$ cat src/rtl/readout_pkg.sv
// Shared definitions for the pixel-matrix readout controller:
// FSM state encoding, default timing constants and a saturating counter helper.
package readout_pkg;

   typedef enum logic [1:0] {
      IDLE  = 2'd0,
      SETUP = 2'd1,
      READ  = 2'd2,
      DRAIN = 2'd3
   } state_t;

   localparam int FRAME_LEN_DEF    = 27;   // 21 data + 6 column address bits
   localparam int FREEZE_SETUP_DEF = 4;
   localparam int DRAIN_LEN_DEF    = 3;
   localparam int MAX_READS_DEF    = 1024;
   localparam int WORD_W           = 16;

   // Increment that sticks at all-ones instead of wrapping.
   function automatic logic [WORD_W-1:0] sat_inc(input logic [WORD_W-1:0] v);
      return (v == {WORD_W{1'b1}}) ? v : v + 1'b1;
   endfunction

endpackage

$ cat src/rtl/token_sync.sv
// Two-flop synchronizer bringing the chip token into the ClkOut domain.
module token_sync (
   input  logic i_clk,
   input  logic i_rst,
   input  logic i_async,
   output logic o_sync
);

   logic r_meta;
   logic r_sync;

   // Double-register the asynchronous token; both flops clear on reset.
   always_ff @(posedge i_clk) begin
      if (i_rst) begin
         r_meta <= 1'b0;
         r_sync <= 1'b0;
      end else begin
         r_meta <= i_async;
         r_sync <= r_meta;
      end
   end

   assign o_sync = r_sync;

endmodule

$ cat src/rtl/readout_ctrl.sv
// Readout controller: freezes the matrix, strobes Read once per serialized
// frame while the token is pending, then drains before releasing Freeze.
// Optional per-window read limit with sticky timeout flag is enabled by
// defining READOUT_CTRL_TIMEOUT_EN.
module readout_ctrl
   import readout_pkg::*;
#(
   parameter int FRAME_LEN    = FRAME_LEN_DEF,
   parameter int FREEZE_SETUP = FREEZE_SETUP_DEF,
   parameter int DRAIN_LEN    = DRAIN_LEN_DEF,
   parameter int MAX_READS    = MAX_READS_DEF
) (
   input  logic              ClkOut,
   input  logic              Reset,
   input  logic              TokenOut,
   input  logic              EnRead,
   output logic              Read,
   output logic              Freeze,
   output logic              Busy,
   output logic [WORD_W-1:0] WordCnt,
   output logic              TimeoutErr
);

   localparam int PH_W = (FRAME_LEN > 1) ? $clog2(FRAME_LEN) : 1;
   localparam int TMAX = (FREEZE_SETUP > DRAIN_LEN) ? FREEZE_SETUP : DRAIN_LEN;
   localparam int TM_W = $clog2(TMAX + 1);

   // The synchronizer latency has to fit inside one frame, and the setup
   // window cannot be empty.
   generate
      if (FRAME_LEN < 4) begin : g_bad_frame_len
         $error("readout_ctrl: FRAME_LEN must be >= 4");
      end
      if (FREEZE_SETUP < 1) begin : g_bad_freeze_setup
         $error("readout_ctrl: FREEZE_SETUP must be >= 1");
      end
      if (MAX_READS < 1) begin : g_bad_max_reads
         $error("readout_ctrl: MAX_READS must be >= 1");
      end
   endgenerate

   state_t            r_state;
   state_t            w_state_nxt;
   logic [PH_W-1:0]   r_phase;
   logic [PH_W-1:0]   w_phase_nxt;
   logic [TM_W-1:0]   r_tmr;
   logic [TM_W-1:0]   w_tmr_nxt;
   logic [WORD_W-1:0] r_word_cnt;
   logic              w_tok_s;
   logic              w_read;
   logic              w_limit;

   token_sync u_token_sync (
      .i_clk   (ClkOut),
      .i_rst   (Reset),
      .i_async (TokenOut),
      .o_sync  (w_tok_s)
   );

   assign w_read = (r_state == READ) && (r_phase == '0);

`ifdef READOUT_CTRL_TIMEOUT_EN
   localparam int RC_W = $clog2(MAX_READS + 1);

   logic [RC_W-1:0] r_rd_cnt;
   logic            r_timeout;

   // Count Reads within one freeze window; flag sticks once the limit is hit.
   always_ff @(posedge ClkOut) begin
      if (Reset) begin
         r_rd_cnt  <= '0;
         r_timeout <= 1'b0;
      end else begin
         if (r_state == IDLE) begin
            r_rd_cnt <= '0;
         end else if (w_read && (r_rd_cnt != RC_W'(MAX_READS))) begin
            r_rd_cnt <= r_rd_cnt + 1'b1;
         end
         if (w_read && (r_rd_cnt == RC_W'(MAX_READS - 1))) begin
            r_timeout <= 1'b1;
         end
      end
   end

   assign w_limit    = (r_rd_cnt >= RC_W'(MAX_READS));
   assign TimeoutErr = r_timeout;
`else
   assign w_limit    = 1'b0;
   assign TimeoutErr = 1'b0;
`endif

   // State and timing counters register.
   always_ff @(posedge ClkOut) begin
      if (Reset) begin
         r_state <= IDLE;
         r_phase <= '0;
         r_tmr   <= '0;
      end else begin
         r_state <= w_state_nxt;
         r_phase <= w_phase_nxt;
         r_tmr   <= w_tmr_nxt;
      end
   end

   // Next-state logic; EnRead and the token are only consulted at frame end
   // so a frame in flight always completes.
   always_comb begin
      w_state_nxt = r_state;
      w_phase_nxt = r_phase;
      w_tmr_nxt   = r_tmr;
      case (r_state)
         IDLE: begin
            w_phase_nxt = '0;
            w_tmr_nxt   = '0;
            if (EnRead && w_tok_s) begin
               w_state_nxt = SETUP;
            end
         end
         SETUP: begin
            if (int'(r_tmr) >= FREEZE_SETUP - 1) begin
               w_state_nxt = READ;
               w_phase_nxt = '0;
               w_tmr_nxt   = '0;
            end else begin
               w_tmr_nxt = r_tmr + 1'b1;
            end
         end
         READ: begin
            if (int'(r_phase) >= FRAME_LEN - 1) begin
               w_phase_nxt = '0;
               if (!(w_tok_s && EnRead && !w_limit)) begin
                  w_state_nxt = DRAIN;
                  w_tmr_nxt   = '0;
               end
            end else begin
               w_phase_nxt = r_phase + 1'b1;
            end
         end
         DRAIN: begin
            if (int'(r_tmr) + 1 >= DRAIN_LEN) begin
               w_state_nxt = IDLE;
               w_tmr_nxt   = '0;
            end else begin
               w_tmr_nxt = r_tmr + 1'b1;
            end
         end
         default: begin
            w_state_nxt = IDLE;
         end
      endcase
   end

   // Total words read since reset, saturating.
   always_ff @(posedge ClkOut) begin
      if (Reset) begin
         r_word_cnt <= '0;
      end else if (w_read) begin
         r_word_cnt <= sat_inc(r_word_cnt);
      end
   end

   assign Read    = w_read;
   assign Freeze  = (r_state != IDLE);
   assign Busy    = (r_state != IDLE);
   assign WordCnt = r_word_cnt;

endmodule

$ cat config.mk
export PLATFORM = asap7
export DESIGN_NAME = readout_ctrl
export DESIGN_NICKNAME = d
export VERILOG_FILES = /design/src/rtl/readout_pkg.sv /design/src/rtl/token_sync.sv /design/src/rtl/readout_ctrl.sv
export SDC_FILE = /design/constraint.sdc
export NUM_CORES = 1
export LEC_CHECK = 0
export BUFFER_PORTS_ARGS = -buffer_cell BUFx2_ASAP7_75t_R
export CORE_ASPECT_RATIO = 1.1
export CORE_MARGIN = 2.5
export CORE_UTILIZATION = 38
export CORNER = TC
export CTS_CLUSTER_SIZE = 40
export DETAILED_ROUTE_END_ITERATION = 12
export GPL_ROUTABILITY_DRIVEN = 0
export PLACE_DENSITY_LB_ADDON = 0.05
export SLEW_MARGIN = 20
export SYNTH_ARGS = -nofsm -noshare
export SYNTH_HDL_FRONTEND = slang
export SYNTH_SLANG_ARGS = --single-unit
$ cat constraint.sdc
# times in ps, capacitances in fF
create_clock -name ClkOut -period 660 [get_ports ClkOut]
set_input_delay 66 -clock ClkOut [delete_from_list [all_inputs] [get_ports ClkOut]]
set_output_delay 66 -clock ClkOut [all_outputs]
set_load 2 [all_outputs]
* Word-level counts from Yosys, hierarchy flattened *
Index checks and enable logic that the tools add are counted.

word-level totals
  flip-flop bits (word level) = 28
  input bits = 4
  output and inout port bits = 20
  word-level logic and storage cells = 47

cells by class
  add/sub/neg operators = 4
  $lt $le $gt $ge = 3
  eq/ne operators = 9
  muxes and demuxes = 14
  bitwise gates (word level) = 1
  reduce and logical (&&, ||, !) cells = 10

operators with widths
  kind                                                                                  number
  16-bit by 1-bit adder with 16-bit output (second input constant)                      1
  16-bit equality test (second input constant)                                          1
  5-bit case mux with 3 select lines                                                    1
  3-bit two-way mux                                                                     4
  3-bit case mux with 4 select lines                                                    1
  2-bit two-way mux                                                                     5
  5-bit two-way mux                                                                     2
  2-bit != test (second input constant)                                                 4
  2-bit case mux with 4 select lines                                                    1
  2-bit AND reduction                                                                   3
  5-bit by 1-bit adder with 5-bit output (second input constant)                        1
  5-bit greater-or-equal comparator (second input constant)                             1
  5-bit zero test                                                                       1
  5-bit AND reduction                                                                   1
  3-bit by 1-bit adder with 4-bit output (second input constant)                        1
  2-bit equality test (second input constant)                                           2
  4-bit by 2-bit greater-or-equal comparator with 1-bit output (second input constant)  1
  3-bit by 1-bit adder with 3-bit output (second input constant)                        1
  3-bit by 2-bit greater-or-equal comparator with 1-bit output (second input constant)  1
  3-bit nonzero test                                                                    1
  2-bit by 1-bit equality test with 1-bit output (second input constant)                1
  1-bit logical AND                                                                     2
  2-bit zero test                                                                       1
  2-bit by 1-bit != test with 1-bit output (second input constant)                      1
  other kinds (2)                                                                       2

* Depth between registers and ports, before layout *
  word-level depth = 4
  gate-level depth with buffers = 8
  gate-level depth less buffers = 5

* By module *
Synthesis repeated with hierarchy kept, for this count alone.

second synthesis, totals
  cell total of the unflattened synthesis = 156
  area total of the unflattened synthesis = 20.718 um^2

modules (own cells, without submodules)
  module        times used  cells an instance  area each (um^2)  sequential area each (um^2)
  readout_ctrl  1           150                19.800            7.290
  token_sync    1           6                  0.919             0.583

* Worst setup path after synthesis *
OpenSTA, ideal clock, no wires.

  path kind = reg-to-reg
  start point = reg r_state[0]
  end point = reg r_word_cnt[15], in the netlist WordCnt[15]
  setup time = 21.6 ps
  arrival = 249.3 ps
  required time = 638.4 ps
  slack = 389.1 ps
  stages on the path, launching flop included = 6
  buffers on the path = 0
  clock period less this slack = 270.9 ps
  cells stage by stage = DFFHQNx1 -> INVx2 -> OR4x2 -> OR3x1 -> OR5x1 -> AOI21x1

on the way
  word-level cells in the longest chain between the ends = 3

ends and longest elaborated chain
  element                               line                 source
  start: declaration                    readout_ctrl.sv:42   state_t r_state;
  start signal: assignment              readout_ctrl.sv:99   r_state <= w_state_nxt;
  2-bit equality test                   readout_ctrl.sv:60   assign w_read = (r_state == READ) && (r_phase == '0);
  1-bit logical AND                     readout_ctrl.sv:60
  2-bit AND reduction (no source line)  -
  end signal: assignment                readout_ctrl.sv:158  r_word_cnt <= sat_inc(r_word_cnt);
  end: declaration                      readout_ctrl.sv:48   logic [WORD_W-1:0] r_word_cnt;

No other way between the ends.
A chain may end at the register's enable or synchronous reset.

* Final worst setup path *
  start point = reg r_state[0]
  end point = out Read

on the way
  word-level cells in the longest chain between the ends = 2

ends and longest elaborated chain
  element              line                source
  2-bit equality test  readout_ctrl.sv:60
  1-bit logical AND    readout_ctrl.sv:60
  end: declaration     readout_ctrl.sv:17  output logic Read,

No other way between the ends.

==> flow_metrics.tcl <==
set metrics [dict create \
    run_status "complete, no violations" \
    cp-start-kind "register" \
    dr.first_iter.drc_count 43 \
    crit_chain "INVx2, OR4x2, INVx1, BUFx2" \
    grt_first_pass_wirelength_um 623 \
    drc_errors 0 \
    cts_made_buffers 3 \
    min_path_cells 2 \
    die-height_um 12.7 \
    count_of_maximum_capacitance_violations 0 \
    worst_r2r_path_depth 5 \
    max-vdd-ir-drop_v 0.000943 \
    layout-area-overhead-vs-synth_pct 13.4 \
    synth.ff_latch_count 27 \
    max_clk_rate_mhz 3110 \
    power.leakage_uw 0.0211 \
    overflow_after_grt 0 \
    grt_setup_unrepaired "no" \
    final.setup.worst_slack_ps 338 \
    route.final.wire_length_um 367 \
    syn-mean-instance-area_um2 0.126 \
    synth_ff_type "DFFHQNx1" \
    postLayoutCoreUtil_pct 45.9 \
    critical-path-slowest-cell "DFFHQNx1" \
    placementRows 27 \
    diodes 0 \
    critical_path_arrival_ps 256 \
    layout.nets 184 \
    floorplan.initialDensity_pct 40.5 \
    hold_path.class "input port to register" \
    dpl.cell_count 229 \
    post_route_clock_period_utilization_pct 48.7 \
    critical_path_fanout_max 6 \
    clk_path_buf_depth 2 \
    route.detailed.wl_per_inst_um 1.58 \
    power.density_nw_per_um2 3310 \
    numClockSinks 27 \
    fin_cells 233 \
    synth_async_sr_flop_share_pct 0 \
    timing.clock.skew_ps 5.06 \
    hold_violations 0 \
    synth_largest_area_cell "DFFHQNx1" \
    detailedPlace.worstSlack_ps 366 \
    post-synth-top-area-fraction_pct 38.3 \
    grt_start_max_net_pins 21 \
    hold_ws_ps 23.2 \
    fin_tns_setup_ps 0 \
    syn-instance-count 163 \
    via_count 1340 \
    htreeDepth 1 \
    cts-hold-fix-buffers 0 \
    die_area_um2 153 \
    port-buffer-count 22 \
    io_pins 24 \
    place.detailed.hpwl_um 292 \
    vias_per_cell 5.75 \
    ys_top_cells_by_area "DFFHQNx1 38%, OAI21x1 6.2%, OR3x1 6.0%, INVx1 5.3%, AO21x1 3.8%" \
    final.min_clock_period_ps 322 \
    final_max_slew_viol_count 0 \
    clk_root_buffer_cell "BUFx2" \
    transition_at_the_pin_with_the_smallest_max_transition_slack_ps 135 \
    synthesis.area_um2 20.5 \
    synth_seq_area_share_pct 38.3 \
    firstDrtPassIters 3 \
    grt_pass1_vias 1307 \
    final.fill_count 267 \
    clk_pin_slew_worst_paths_ps 47 \
    worstSetupPathType "register to output port" \
    ys_warn_count 1 \
    critical_path.max_stage_delay_ps 83 \
    layout_common_cells "27 x DFFHQNx1, 25 x INVx1, 25 x BUFx2, 14 x OR3x1, 11 x OAI21x1" \
    drtAntennaViolNets 0 \
    critPathCaptureType "output port" \
    clock_tree_from_tritoncts "built" \
    syn_nets 167 \
    post-cts-setup-buffer-count 0 \
    post_cts_resized 0 \
    grt.total_usage_pct 3.04 \
    core_area_um2 50.8 \
    setup-violations-final 0 \
    clkLatencyLatePin_ps 52 \
    final_layout_size_suffix_gt1_share_pct 30.7 \
    layout.cells.most_common "DFFHQNx1" \
    timing.critical_path.required_ps 594 \
    number_of_distinct_library_cell_variants_in_the_gate_level_netlist_after_synthesis 30 \
    die_x_um 12.0 \
    rel_slew_slack_pct 57.8 \
]
[path summary, 6_finish.rpt]
check        slack, ps           startpoint             endpoint
min reg2reg         49  u_token_sync.r_meta  u_token_sync.o_sync
min                 23             TokenOut  u_token_sync.r_meta
max reg2reg        365           r_state[0]          WordCnt[13]
max                338           r_state[0]                 Read
[worst max-delay path: cells and delay by family, from the launching register on]
family	cells	cell delay [ps]
buf+inv	3	62
simple gates	1	57
flops	1	83
[per-stage QoR]
step                cell area (um2)  total power (uW)
finish                         23.3              77.2
floorplan                      20.5              53.1
CTS                            23.3              77.8
detailed placement             22.9              53.5
global route                   23.3              79.6
global placement               22.9              53.5
[cells in the mapped netlist (all sizes together), types with 5 or more instances]
library cell	count
DFFHQN	27
INV	26
OR3	14
OAI21	11
BUF	10
AO21	9
AND2	7
AOI21	6
NOR2	6
OA211	6
OR2	5
OR4	5
[cells by family after synthesis]
group | Yosys count | synth area share (%)
simple gates | 53 | 25.2
compound gates | 41 | 22.6
buf+inv | 36 | 9.72
flops | 27 | 38.3
xor+xnor | 5 | 3.97
other cells | 1 | 0.213
[flip-flops by register name, indices dropped and copies added (netlist names)]
name / flops
WordCnt: 16
u_token_sync.r_meta: 1
r_phase: 5
r_state: 2
u_token_sync.o_sync: 1
r_tmr: 2
[power by group]
group | switching [uW] | total, uW | leakage (uW) | internal [uW]
Combinational | 1.79 | 2.78 | 0.0147 | 0.968
Sequential | 0.279 | 48.4 | 0.00592 | 48.2
Clock | 14.9 | 26.0 | 0.000512 | 11.1
Total | 16.9 | 77.2 | 0.0211 | 60.2
[layer usage]
metal  global-route usage (%)  share of wire (%)  vias up  wire (um)
M6                          0                  0        0          0
M1                          -                  -      575          -
M3                       5.90                 47       47        174
M4                       1.43                7.1       14         26
M2                       6.62                 43      704        158
M5                      0.789                2.2        0          8
M7                          0                  0        -          0
[area by class of cell]
cell class	instances	area (um2)	area share (%)
Multi-Input combinational cell	99	10.6	45.6
Clock buffer	4	0.423	1.81
Tap cell	54	1.57	6.76
Tie cell	1	0.0437	0.188
Timing Repair Buffer	22	1.60	6.88
Inverter	26	1.15	4.94
Sequential cell	27	7.87	33.8
No activity file was read; power rests on OpenSTA's default activity.
